**config.mk**
```make
export PLATFORM = asap7
export DESIGN_NAME = alarm_manager
export DESIGN_NICKNAME = d
export VERILOG_FILES = /design/src/rtl/alarm_pkg.sv /design/src/rtl/alarm_manager_tick_gen.sv /design/src/rtl/alarm_manager.sv
export SDC_FILE = /design/constraint.sdc
export NUM_CORES = 1
export LEC_CHECK = 0
export BUFFER_PORTS_ARGS = -buffer_cell BUFx3_ASAP7_75t_R
export CAP_MARGIN = 0
export CELL_PAD_IN_SITES_DETAIL_PLACEMENT = 1
export CELL_PAD_IN_SITES_GLOBAL_PLACEMENT = 1
export CORE_UTILIZATION = 50
export CORNER = WC
export DETAILED_ROUTE_END_ITERATION = 10
export PLACE_DENSITY = 0.84
export SLEW_MARGIN = 20
export SYNTH_ARGS = -nofsm -noshare
export SYNTH_HDL_FRONTEND = slang
export SYNTH_HIERARCHICAL = 1
export SYNTH_MINIMUM_KEEP_SIZE = 0
export SYNTH_SLANG_ARGS = --single-unit
```
**constraint.sdc**
```tcl
# times in ps, capacitances in fF
create_clock -name clk -period 780 [get_ports clk]
set_input_delay 117 -clock clk [delete_from_list [all_inputs] [get_ports clk]]
set_output_delay 117 -clock clk [all_outputs]
set_load 2 [all_outputs]
```
**src/rtl/alarm_pkg.sv**
```systemverilog
// Shared types for the alarm annunciator: FSM states, active_code values and
// the fire > burglar > rain priority helpers.
package alarm_pkg;

  typedef enum logic [1:0] {ST_IDLE, ST_ALERT, ST_MUTED} state_t;

  localparam logic [1:0] CODE_NONE    = 2'b00;
  localparam logic [1:0] CODE_RAIN    = 2'b01;
  localparam logic [1:0] CODE_BURGLAR = 2'b10;
  localparam logic [1:0] CODE_FIRE    = 2'b11;

  // Source vector bit positions; the code value is the bit index plus one.
  localparam int SRC_RAIN    = 0;
  localparam int SRC_BURGLAR = 1;
  localparam int SRC_FIRE    = 2;
  localparam int NUM_SRC     = 3;

  function automatic logic [1:0] top_code(input logic [NUM_SRC-1:0] p);
    if (p[SRC_FIRE])         return CODE_FIRE;
    else if (p[SRC_BURGLAR]) return CODE_BURGLAR;
    else if (p[SRC_RAIN])    return CODE_RAIN;
    else                     return CODE_NONE;
  endfunction

  function automatic logic [NUM_SRC-1:0] code_mask(input logic [1:0] c);
    case (c)
      CODE_RAIN:    return 3'b001;
      CODE_BURGLAR: return 3'b010;
      CODE_FIRE:    return 3'b100;
      default:      return 3'b000;
    endcase
  endfunction

endpackage

```
**src/rtl/alarm_manager_tick_gen.sv**
```systemverilog
// Free-running modulo counter producing a 1-cycle tick every TICK_DIV clocks.
module tick_gen #(
  parameter int TICK_DIV = 50000
) (
  input  logic clk,
  input  logic reset,
  output logic tick
);
  localparam int CW = (TICK_DIV > 2) ? $clog2(TICK_DIV) : 1;
  localparam logic [CW-1:0] LAST = CW'(TICK_DIV - 1);

  logic [CW-1:0] cnt;

  always_ff @(posedge clk or posedge reset) begin
    if (reset)            cnt <= '0;
    else if (cnt == LAST) cnt <= '0;
    else                  cnt <= cnt + CW'(1);
  end

  assign tick = (cnt == LAST);

endmodule

```
**src/rtl/alarm_manager.sv**
```systemverilog
// Alarm annunciator: latches rain/burglar/fire events, arbitrates by priority
// and drives patterned siren/buzzer. Define ALARM_LOG_EN for event_count.
module alarm_manager
  import alarm_pkg::*;
#(
  parameter int TICK_DIV      = 50000,
  parameter int SIREN_TIMEOUT = 600
) (
  input  logic       clk,
  input  logic       reset,
  input  logic       burglar_in,
  input  logic       fire_in,
  input  logic       rain_in,
  input  logic       ack,
  output logic       siren,
  output logic       buzzer,
  output logic [1:0] active_code,
  output logic       alarm_active
`ifdef ALARM_LOG_EN
  ,
  output logic [23:0] event_count
`endif
);
  localparam int TW = $clog2(SIREN_TIMEOUT + 1);
  localparam logic [TW-1:0] TMO_MAX = TW'(SIREN_TIMEOUT);

  logic [NUM_SRC-1:0] src, src_q, rise, pend, pend_n;
  logic               ack_q, ack_rise, ack_eff, armed, tick, restart;
  logic [1:0]         code, code_n, phase, phase_n;
  logic [TW-1:0]      tmo, tmo_n;
  state_t             state, state_n;

  tick_gen #(.TICK_DIV(TICK_DIV)) u_tick (
    .clk  (clk),
    .reset(reset),
    .tick (tick)
  );

  assign src = {fire_in, burglar_in, rain_in};

  // The first edge after reset only loads the history registers, so a level
  // already high at release is not mistaken for a new event.
  assign rise     = src & ~src_q & {NUM_SRC{armed}};
  assign ack_rise = ack & ~ack_q & armed;
  assign code     = top_code(pend);

  always_comb begin
    ack_eff = ack_rise && (state != ST_IDLE);
    pend_n  = pend;
    if (ack_eff) pend_n = pend_n & ~code_mask(code);
    pend_n  = pend_n | rise;
    code_n  = top_code(pend_n);

    state_n = state;
    if (pend_n == '0)
      state_n = ST_IDLE;
    else if ((|rise) || ack_eff)
      state_n = ST_ALERT;
    else if (state == ST_ALERT && tmo == TMO_MAX && code != CODE_FIRE)
      state_n = ST_MUTED;

    restart = (state_n == ST_ALERT) &&
              ((state != ST_ALERT) || (code_n != code) || ack_eff);

    phase_n = phase;
    tmo_n   = tmo;
    if (state_n != ST_ALERT || restart) begin
      phase_n = '0;
      tmo_n   = '0;
    end else begin
      if (tick) phase_n = phase + 2'd1;
      if (code_n == CODE_FIRE)          tmo_n = '0;
      else if (tick && tmo != TMO_MAX)  tmo_n = tmo + TW'(1);
    end
  end

  always_ff @(posedge clk or posedge reset) begin
    if (reset) begin
      armed <= 1'b0;
      src_q <= '0;
      ack_q <= 1'b0;
      pend  <= '0;
      state <= ST_IDLE;
      phase <= '0;
      tmo   <= '0;
    end else begin
      armed <= 1'b1;
      src_q <= src;
      ack_q <= ack;
      pend  <= pend_n;
      state <= state_n;
      phase <= phase_n;
      tmo   <= tmo_n;
    end
  end

  // Outputs decode straight from registers so reset clears them immediately.
  assign siren        = (state == ST_ALERT) &&
                        ((code == CODE_FIRE) || (code == CODE_BURGLAR && !phase[0]));
  assign buzzer       = (state == ST_ALERT) && (code == CODE_RAIN) && (phase == 2'd0);
  assign active_code  = code;
  assign alarm_active = |pend;

`ifdef ALARM_LOG_EN
  logic [NUM_SRC-1:0][7:0] ev_cnt;

  for (genvar i = 0; i < NUM_SRC; i++) begin : g_log
    always_ff @(posedge clk or posedge reset) begin
      if (reset)                          ev_cnt[i] <= '0;
      else if (rise[i] && ev_cnt[i] != 8'hFF) ev_cnt[i] <= ev_cnt[i] + 8'd1;
    end
  end

  assign event_count = ev_cnt;
`endif

endmodule

```
## Word level (Yosys, flattened, before mapping)

Cells that the tools add are included.

| operators by class | value |
|---|---|
| $add $sub $neg | 3 |
| multiply operators | 0 |
| divide/modulo/power cells | 0 |
| order comparisons | 0 |
| equality and inequality tests | 13 |
| shift operators | 0 |
| multiplexer cells | 18 |
| bitwise logic cells | 9 |
| reductions and logical operators | 22 |

Operators with widths:

| kind | count |
|---|---|
| 10-bit 2-to-1 mux | 3 |
| 2-bit 2-to-1 mux | 9 |
| 16-bit by 1-bit adder with 16-bit output (second input constant) | 1 |
| 16-bit equality test (second input constant) | 1 |
| 16-bit 2-to-1 mux | 1 |
| 10-bit by 1-bit adder with 10-bit output (second input constant) | 1 |
| 10-bit equality test (second input constant) | 1 |
| 10-bit inequality test (second input constant) | 1 |
| 3-bit bitwise AND | 3 |
| 1-bit logical AND | 9 |
| 3-bit case mux with 3 select lines | 1 |
| 2-bit by 1-bit equality test with 1-bit output (second input constant) | 3 |
| 2-bit equality test (second input constant) | 3 |
| 3-bit 2-to-1 mux | 2 |
| 3-bit inverter | 2 |
| 3-bit OR reduction | 2 |
| 1-bit logical OR | 5 |
| 2-bit by 1-bit inequality test with 1-bit output (second input constant) | 2 |
| 2-bit nonzero test | 2 |
| 3-bit zero test | 1 |
| 3-bit OR | 1 |
| 3-bit nonzero test | 1 |
| 2-bit by 1-bit adder with 2-bit output (second input constant) | 1 |
| 1-bit bitwise AND | 2 |
| 6 further kinds | 7 |

| storage, ports and cells | value |
|---|---|
| flip-flop bits (word level) | 38 |
| latch bits | 0 |
| bits in writable memories | 0 |
| memory bits (read-only) | 0 |
| input bits | 6 |
| output and inout port bits | 5 |
| word-level logic and storage cells | 73 |
| memories | 0 |

## Depth between registers and ports, before layout

Gate-level depths: netlist (run 1).

| logic depth | value |
|---|---|
| word-level depth | 19 |
| gate-level depth with buffers | 10 |
| gate-level depth less buffers | 10 |

## Modules after synthesis

Netlist (run 1), hierarchy kept.

By module, submodules not included:

| module | times used | cells an instance | area each (um^2) |
|---|---|---|---|
| alarm_manager | 1 | 121 | 17.992 |
| tick_gen | 1 | 67 | 11.300 |

## Least setup slack after synthesis (run 1)

OpenSTA, ideal clock, no wires.

| timing path | value |
|---|---|
| path type | reg2reg |
| from | reg u_tick.cnt[0] |
| to | reg tmo[9] |
| setup time | 36.0 ps |
| arrival time | 659.8 ps |
| setup slack | 84.2 ps |
| stages on the path, launching flop included | 10 |
| cell sequence | DFFASRHQNx1 OR5x2 OR4x2 INVx2 INVx1 OR5x1 OR3x1 OR4x1 XNOR2x2 AND4x2 |

| between the ends | value |
|---|---|
| cells in the longest elaborated chain, start to end | 3 |

RTL lines:

| what | line | text |
|---|---|---|
| start: declaration | alarm_manager_tick_gen.sv:12 | `logic [CW-1:0] cnt;` |
| start signal: assignment | alarm_manager_tick_gen.sv:17 | `else cnt <= cnt + CW'(1);` |
| 16-bit equality test | alarm_manager_tick_gen.sv:20 | `assign tick = (cnt == LAST);` |
| net tick | alarm_manager.sv:28 | `logic ack_q, ack_rise, ack_eff, armed, tick, restart;` |
| 1-bit logical AND | alarm_manager.sv:73 | `else if (tick && tmo != TMO_MAX) tmo_n = tmo + TW'(1);` |
| 3-bit nonzero test (no source line) | -- |  |
| end signal: assignment | alarm_manager.sv:93 | `tmo <= tmo_n;` |
| end: declaration | alarm_manager.sv:30 | `logic [TW-1:0] tmo, tmo_n;` |

The timed path passes the listed nets, and every way through them passes these cells.
A chain may end at the register's enable or synchronous reset.

## Final worst setup path (run 1)

| timing path | value |
|---|---|
| from | reg u_tick.cnt[1] |
| to | reg tmo[9] |

Same word-level chain as after synthesis.

==> results of run 1 <==
-- layer usage --
layer	GRT usage (%)	part of all wire, %
M4	1.68	5.8
M2	14.5	36
M6	0	0
M5	2.32	3.6
M3	15.8	54
M7	0	0
-- per-stage QoR --
| step | setup slack (ps) | hold slack, ps | std cells | util [%] | area (µm²) |
|---|---|---|---|---|---|
| 6_report | 43.3 | 27.1 | 294 | 58.4 | 33.6 |
| 5_1_grt | 29.0 | 20.4 | 294 | 58.4 | 33.6 |
| 4_1_cts | 44.7 | 25.3 | 294 | 58.4 | 33.6 |
| 3_5_place_dp | 54.7 | 108 | 286 | 56.9 | 32.8 |
| 3_3_place_gp | 67.0 | 104 | 286 | 56.9 | 32.8 |
| 2_1_floorplan | 84.2 | 86.6 | 225 | - | 30.9 |
-- worst paths after layout --
path | from | to | slack (ps) | cells after the start
min reg2reg | u_tick/cnt[6] | u_tick/cnt[6] | 107 | 2
min in group asynchronous | reset | u_tick/cnt[15] | 77 | 2
max | u_tick/cnt[1] | tmo[9] | 43 | 9
min | fire_in | src_q[2] | 27 | 1
max in group asynchronous | reset | tmo[1] | 643 | 3
max reg2reg | u_tick/cnt[1] | tmo[9] | 43 | 9
-- state kept, by name, indices dropped and copies added, names as in the netlist --
signal	cells
src_q	3
pend	3
state	2
phase	2
armed	1
tmo	10
ack_q	1
u_tick/cnt	16
-- Yosys cell counts, types with 6 or more instances --
master	count
AND4x2	9
OR2x2	6
OA21x2	6
OAI21x1	11
AND2x2	8
DFFASRHQNx1	38
INVx1	20
AND3x1	15
XOR2x2	8
OR3x1	10
NAND2x1	6
XNOR2x2	9
OR4x1	6
-- kinds of logic after synthesis --
logic type             count (synthesis)
AO/OA/AOI/OAI                         26
XOR/XNOR                              17
buffers and inverters                 29
flip-flops                            38
other                                  2
AND/OR/NAND/NOR                       76
-- power breakdown --
part / internal, W / switching [W] / leakage [nW]
clock: 0.0000136 / 0.0000142 / 13.2
combinational: 0.00000682 / 0.00000938 / 248
sequential: 0.0000300 / 0.00000177 / 79.9
-- cell type report --
class                      count  area [µm²]
multi-input combinational    119        13.0
timing repair buffer          12        1.02
fill                         396        24.0
tap                           56        1.63
clock buffer                   8       0.816
sequential                    38        14.4
inverter                      22       0.991
tie                           39        1.71
-- cell usage in the layout, fill, tap and decap left out, drive strengths merged --
master and n:
AND5 3, OR5 3, AOI21 1, AO21 2, BUF 20, XOR2 8, OA211 4, AND2 8
INV 22, OR3 10, OAI21 11, OA21 6, DFFASRHQN 38, OR4 8, AOI211 1, OR2 6
NAND2 7, XNOR2 9, AND4 12, NOR2 4, TIEHI 39, AO32 1, AND3 15
==> results.json, run 1 <==
{
  "wire_per_inst_um": 1.70,
  "cts-buffers-inserted": 5,
  "cts_tree": "built",
  "maxCapViolations": 0,
  "synth_top_area_share_pct": 49.2,
  "drive_gt1_share_pct": 31.9,
  "gp_congestion": 0.571,
  "synth_seq_area_share_pct": 49.2,
  "core_area_um2": 57.6,
  "total_power_w": 0.0000761,
  "drt-total-wl_um": 500,
  "status": "completed",
  "synth_xor_area_share_pct": 9.31,
  "cts.sinks": 38,
  "ios": 11,
  "start_util_pct": 50.9,
  "hold_class": "in2reg",
  "path_class": "reg2reg",
  "num_vias": 1860,
  "synthAdderAreaFrac_pct": 0,
  "cp.required_ps": 830,
  "final_nets": 243,
  "setup_tns_ps": 0,
  "cpPeakStageDelay_ps": 122,
  "yosys_warnings": 33,
  "critPathBufInv": 2,
  "critPathCaptureType": "register",
  "finalCritPeriodShare_pct": 94.5,
  "cp_slowest_cell": "DFFASRHQNx1",
  "crit_family": "simple AND/OR/NAND/NOR gates",
  "ys_types": 31,
  "netlist_area_um2": 29.3,
  "skew_ps": 10.1,
  "synth_area_per_cell_um2": 0.156,
  "drtIter0Drc": 16,
  "area_growth_syn_to_layout_pct": 14.7,
  "htreeDepth": 2,
  "synth_ff_type": "DFFASRHQNx1",
  "synth_comb_area_leader": "simple AND/OR/NAND/NOR gates",
  "fin_crit_ps": 737,
  "insertion_delay_ps": 80,
  "cts_resized": 0,
  "track_usage_pct": 7.09,
  "synth-simple-area-share_pct": 25.1,
  "synth_seq_cells": 38,
  "die_w_um": 9.65,
  "grt_pass1_vias": 1853,
  "grt.overflow.total": 0,
  "final_max_slew_viol_count": 0,
  "num_rows": 28,
  "n_antenna_cell": 0,
  "start_kind": "register",
  "die_area_um2": 93.2,
  "yosysTopAreaCell": "DFFASRHQNx1",
  "path_cells": "OR5x2 > OR4x2 > INVx2 > INVx1 > OR5x1 > OR3x1 > OR4x1 > XNOR2x2 > AND4x2",
  "cts-root-buf": "BUFx2",
  "setup_violations": 0,
  "finalHoldViolCount": 0,
  "p_leak_nw": 341,
  "hold_buffers": 0,
  "drc": 0,
  "power.density_nw_per_um2": 2270,
  "wl_m2_um": 179,
  "post-cts-setup-buffers": 0,
  "synthCells": 188,
  "fmax_mhz": 1360,
  "path_clk_slew_ps": 56,
  "port-buffer-count": 10,
  "rsz0062_at_grt": "false",
  "dr_wl_m4_um": 29,
  "relSlewSlack_pct": 35.9,
  "worstPathArrival_ps": 787,
  "crit_fanout": 6,
  "dr_wl_m3_um": 272,
  "synthTopCellsByArea": "DFFASRHQNx1, XNOR2x2, AND3x1",
  "place.detailed.hpwl_um": 381,
  "cts_buffer_depth": 2,
  "synthArstFlopShare_pct": 100,
  "die_h_um": 9.65,
  "grt_max_degree": 23,
  "tightest_slew_ps": 205,
  "synth_compound_area_share_pct": 10.1,
  "grt_pass1_wl_um": 824,
  "antenna_left": 0,
  "first_pass_iters": 3,
  "via_per_inst": 6.33,
  "ir_drop_mv": 0.834
}
(Power assumes the default switching activity.)
==> run 2: changes to the inputs <==
- CORE_UTILIZATION: 50 -> 54
- GPL_ROUTABILITY_DRIVEN: default -> 0
- PLACE_DENSITY: 0.84 -> 0.9
- clock period: 780 -> 940 ps (I/O delays scaled with it)
==> run 2 against run 1 <==
  * Clock-buffer cell count shrank 2
  * Hold slack better by 30 ps
  * Combinational power shrank 16%
  * Non-clock buffer count fell by 1
  * Sequential cell count is the same
  * Wire length up 0.80%
  * Critical endpoint unchanged
==> results.json, run 2 (synthesis results as in run 1) <==
{
  "status": "completed",
  "start_kind": "register",
  "cp.required_ps": 992,
  "drtIter0Drc": 29,
  "cts_buffer_depth": 2,
  "post-cts-setup-buffers": 0,
  "p_leak_nw": 334,
  "finalCritPeriodShare_pct": 78.3,
  "core_area_um2": 51.2,
  "via_per_inst": 6.66,
  "regMostFlops": "u_tick/cnt",
  "track_usage_pct": 7.50,
  "finalHoldViolCount": 0,
  "r2r_slack_ps": 204,
  "skew_ps": 7.87,
  "ir_drop_mv": 0.509,
  "maxCapViolations": 0,
  "worstPathArrival_ps": 788,
  "cpPeakStageDelay_ps": 126,
  "area_growth_syn_to_layout_pct": 13.1,
  "cts-buffers-inserted": 5,
  "path_class": "reg2reg",
  "critPathCaptureType": "register",
  "die_w_um": 9.36,
  "cts_resized": 0,
  "wl_m2_um": 174,
  "setup_violations": 0,
  "grt.overflow.total": 0,
  "layout_commonest_cell": "TIEHIx1",
  "grt_pass1_vias": 1827,
  "r2r_cells": 9,
  "dpl_worst_slack_ps": 212,
  "grt_pass1_wl_um": 839,
  "start_util_pct": 57.2,
  "cp_slowest_cell": "DFFASRHQNx1",
  "crit_fanout": 6,
  "setup_tns_ps": 0,
  "path_cells": "OR5x2 > OR4x2 > INVx2 > INVx1 > OR5x1 > OR3x1 > OR4x1 > XNOR2x2 > AND4x2",
  "drive_gt1_share_pct": 31.1,
  "drt-total-wl_um": 504,
  "fin_crit_ps": 736,
  "antenna_left": 0,
  "hold_buffers": 0,
  "holdPathStages": 1,
  "path_clk_slew_ps": 48,
  "rsz0062_at_grt": "false",
  "final_cell_mix": "TIEHIx1, DFFASRHQNx1, INVx1",
  "dr_wl_m4_um": 33,
  "final_nets": 242,
  "first_pass_iters": 2,
  "cts.sinks": 38,
  "dr_wl_m3_um": 280,
  "insertion_delay_ps": 78,
  "fillers": 377,
  "relSlewSlack_pct": 35.6,
  "die_area_um2": 87.7,
  "tightest_slew_ps": 206,
  "n_antenna_cell": 0,
  "htreeDepth": 2,
  "port-buffer-count": 10,
  "ios": 11,
  "grt_max_degree": 23,
  "multi_input_area_um2": 13.0,
  "die_h_um": 9.36,
  "num_rows": 26,
  "num_vias": 1910,
  "wire_per_inst_um": 1.76,
  "reg_top3": "u_tick/cnt (16), tmo (10)",
  "fmax_mhz": 1360,
  "largest_register_ffs": 16,
  "cts_tree": "built",
  "place.detailed.hpwl_um": 383,
  "cts-root-buf": "BUFx2",
  "hold_class": "in2reg",
  "power.density_nw_per_um2": 1760,
  "drc": 0,
  "final_max_slew_viol_count": 0,
  "holdWs_ps": 57.1,
  "fin_ws_ps": 204,
  "regArea_um2": 14.4
}
run 2: through the flow:
| stage | area (µm²) | utilization (%) | power (W) | instances |
|---|---|---|---|---|
| finish | 33.1 | 64.7 | 0.0000582 | 287 |
| global route | 33.1 | 64.7 | 0.0000603 | 287 |
| CTS | 33.1 | 64.7 | 0.0000583 | 287 |
| detailed placement | 32.6 | 63.7 | 0.0000408 | 281 |
| global placement | 32.6 | 63.7 | 0.0000406 | 281 |
| floorplan | 30.9 | - | 0.0000389 | 225 |
run 2: cell type report:
class	instances	share of cell area (%)
clock buffers	6	1.63
inverters	22	2.99
well taps	52	4.58
multi-input cells	119	39.3
flip-flops and latches	38	43.5
tie cells	39	5.15
repair buffers	11	2.86
run 2: routing by layer:
layer | vias up | track usage [%] | share of wire, %
M1 | 703 | - | -
M2 | 1094 | 15.0 | 35
M3 | 96 | 16.9 | 56
M4 | 17 | 1.78 | 6.5
M5 | 0 | 2.55 | 3.0
M6 | 0 | 0 | 0
M7 | - | 0 | 0
run 2: final timing paths:
kind | start | end
worst max-delay path | u_tick/cnt[0] | tmo[9]
worst min-delay path | burglar_in | src_q[1]
worst max register to register | u_tick/cnt[0] | tmo[9]
worst min register to register | u_tick/cnt[0] | u_tick/cnt[0]
max in group asynchronous | reset | tmo[3]
min in group asynchronous | reset | u_tick/cnt[4]
run 2: power by group:
part	total, W	internal, W	switching, W
Combinational	0.0000137	0.00000565	0.00000778
Clock	0.0000182	0.00000707	0.0000111
Sequential	0.0000264	0.0000249	0.00000143
Total	0.0000582	0.0000376	0.0000203
run 2: worst max-delay path: cells and delay by family, from the launching register on:
kind | cells | cell delay [ps]
flops | 1 | 126
buf+inv | 2 | 71
simple gates | 6 | 467
xor+xnor | 1 | 47
==> run 3: changes to the inputs <==
- ABC_AREA: default -> 1
- CORE_UTILIZATION: 54 -> 46
- PLACE_DENSITY: 0.9 -> 0.82
- clock period: 940 -> 660 ps (I/O delays scaled with it)
==> run 3 against run 2 <==
  * First-iteration DRC count increased by 41%
  * Fmax increased by 23%
  * Critical endpoint unchanged
  * Utilization decreased by 9.4 points
  * Sequential power increased by 41%
==> results.json, run 3 <==
{
  "htreeDepth": 2,
  "dpl_worst_slack_ps": 69.2,
  "maxCapViolations": 0,
  "finalCritPeriodShare_pct": 90.5,
  "synth_compound_area_share_pct": 7.97,
  "yosysTopAreaCell": "DFFASRHQNx1",
  "insertion_delay_ps": 81,
  "synth_comb_area_leader": "simple AND/OR/NAND/NOR gates",
  "regMostFlops": "u_tick/cnt",
  "setup_tns_ps": 0,
  "antenna_left": 0,
  "synth_top_area_share_pct": 41.5,
  "synth_common_cells": "DFFASRHQNx1, NAND2x1, NOR2x1, INVx1, OAI21x1",
  "num_rows": 31,
  "p_leak_nw": 381,
  "n_antenna_cell": 0,
  "rsz0062_at_grt": "false",
  "place_inst": 349,
  "start_kind": "register",
  "power.density_nw_per_um2": 2280,
  "track_usage_pct": 6.60,
  "synthTopCellsByArea": "DFFASRHQNx1, NAND2x1, NOR2x1",
  "hold_buffers": 0,
  "fin_ws_ps": 62.6,
  "synth_seq_area_share_pct": 41.5,
  "die_area_um2": 114,
  "ir_drop_mv": 0.684,
  "path_class": "reg2reg",
  "port-buffer-count": 10,
  "utilization_pct": 55.3,
  "hold_class": "in2reg",
  "drc": 0,
  "synth-simple-area-share_pct": 35.6,
  "grt.overflow.total": 0,
  "drtIter0Drc": 41,
  "fin_crit_ps": 597,
  "synth.most_common_cell": "DFFASRHQNx1",
  "synth_xor_area_share_pct": 9.32,
  "synthAdderAreaFrac_pct": 0,
  "grt_pass1_vias": 1986,
  "layout_commonest_cell": "TIEHIx1",
  "ys_types": 28,
  "core_area_um2": 72.3,
  "dr_wl_m3_um": 270,
  "post-cts-setup-buffers": 0,
  "final_nets": 300,
  "crit_fanout": 4,
  "synthCells": 237,
  "total_power_w": 0.0000911,
  "die_w_um": 10.7,
  "cp.required_ps": 710,
  "skew_ps": 8.78,
  "dr_wl_m4_um": 35,
  "die_h_um": 10.7,
  "grt_max_degree": 23,
  "final_cell_mix": "TIEHIx1, DFFASRHQNx1, NAND2x1, NOR2x1, INVx1",
  "fmax_mhz": 1670,
  "wl_m2_um": 230,
  "cts_tree": "built",
  "setup_violations": 0,
  "status": "completed",
  "start_util_pct": 48.0,
  "cts_resized": 0,
  "relSlewSlack_pct": 32.2,
  "cts-buffers-inserted": 5,
  "final_cells": 357,
  "cts_buffer_depth": 2,
  "worstPathArrival_ps": 647,
  "num_vias": 2059,
  "synth_area_per_cell_um2": 0.147,
  "synth_seq_cells": 38,
  "cts.sinks": 38,
  "cts-root-buf": "BUFx2",
  "synthArstFlopShare_pct": 100,
  "tightest_slew_ps": 217,
  "first_pass_iters": 2,
  "critPathCaptureType": "register",
  "ios": 11,
  "grt_pass1_wl_um": 940,
  "yosys_warnings": 33,
  "synth_ff_type": "DFFASRHQNx1",
  "via_per_inst": 5.77,
  "place.detailed.hpwl_um": 438,
  "largest_register_ffs": 16,
  "final_max_slew_viol_count": 0,
  "finalHoldViolCount": 0,
  "path_clk_slew_ps": 56,
  "area_growth_syn_to_layout_pct": 15.1,
  "netlist_area_um2": 34.7,
  "drt-total-wl_um": 551,
  "drive_gt1_share_pct": 23.4,
  "wire_per_inst_um": 1.54,
  "reg_top3": "u_tick/cnt (16), tmo (10)"
}
-- run 3: cell count changes after synthesis, sizes merged, moves of 8 or more --
cell	previous run	this run
AND3	15	4
INV	22	30
AND4	12	2
NAND2	7	41
NOR2	4	46
-- run 3: critical path, stage by stage, from the launching register on --
cell and delay, ps:
DFFASRHQNx1 129, NOR2x1 43, AND2x2 48, AND4x1 64, INVx1 33, OR3x1 52, OR4x1 73, OR3x1 60
XOR2x2 46, NOR2x1 16
-- run 3: through the flow --
step                area (µm²)  hold WS (ps)
CTS                       40.0          7.48
detailed placement        39.1          96.2
finish                    40.0          10.5
global route              40.0         0.714
floorplan                 36.4          80.1
global placement          39.1          95.2
-- run 3: area by class of cell --
class                           count  area (µm²)
Clock buffer                        7       0.744
Clock inverter                      1      0.0875
Fill cell                         500        32.3
Inverter                           30        1.39
Multi-Input combinational cell    162        18.4
Sequential cell                    38        14.4
Tap cell                           62        1.81
Tie cell                           39        1.71
Timing Repair Buffer               18        1.46
-- run 3: worst paths after layout --
check	startpoint	cells past startpoint	slack [ps]	endpoint
max	u_tick/cnt[3]	9	63	tmo[9]
max in group asynchronous	reset	3	546	tmo[8]
max reg2reg	u_tick/cnt[3]	9	63	tmo[9]
min	fire_in	1	10	src_q[2]
min reg2reg	u_tick/cnt[0]	0	96	u_tick/cnt[0]
min in group asynchronous	reset	2	63	u_tick/cnt[3]
-- run 3: where the power goes --
| part | leakage, nW | internal [W] | switching (W) |
|---|---|---|---|
| Sequential | 79.9 | 0.0000354 | 0.00000163 |
| Combinational | 288 | 0.00000647 | 0.0000135 |
| Clock | 13.7 | 0.0000157 | 0.0000180 |
-- run 3: logic make-up (layout without fill, tap and decap cells) --
| kind of cell | count (synthesis) | in the layout |
|---|---|---|
| AND/OR/NAND/NOR | 118 | 118 |
| flip-flops | 38 | 38 |
| buffers and inverters | 35 | 56 |
| AO/OA/AOI/OAI | 24 | 24 |
| XOR/XNOR | 20 | 20 |
| other | 2 | 39 |
-- run 3: metal layers --
layer	vias to the layer above	global-route usage, %	share of wire (%)
M7	-	0	0
M6	0	0	0
M5	0	2.33	2.9
M4	13	1.77	6.4
M3	77	12.4	49
M2	1166	15.9	42
M1	803	-	-
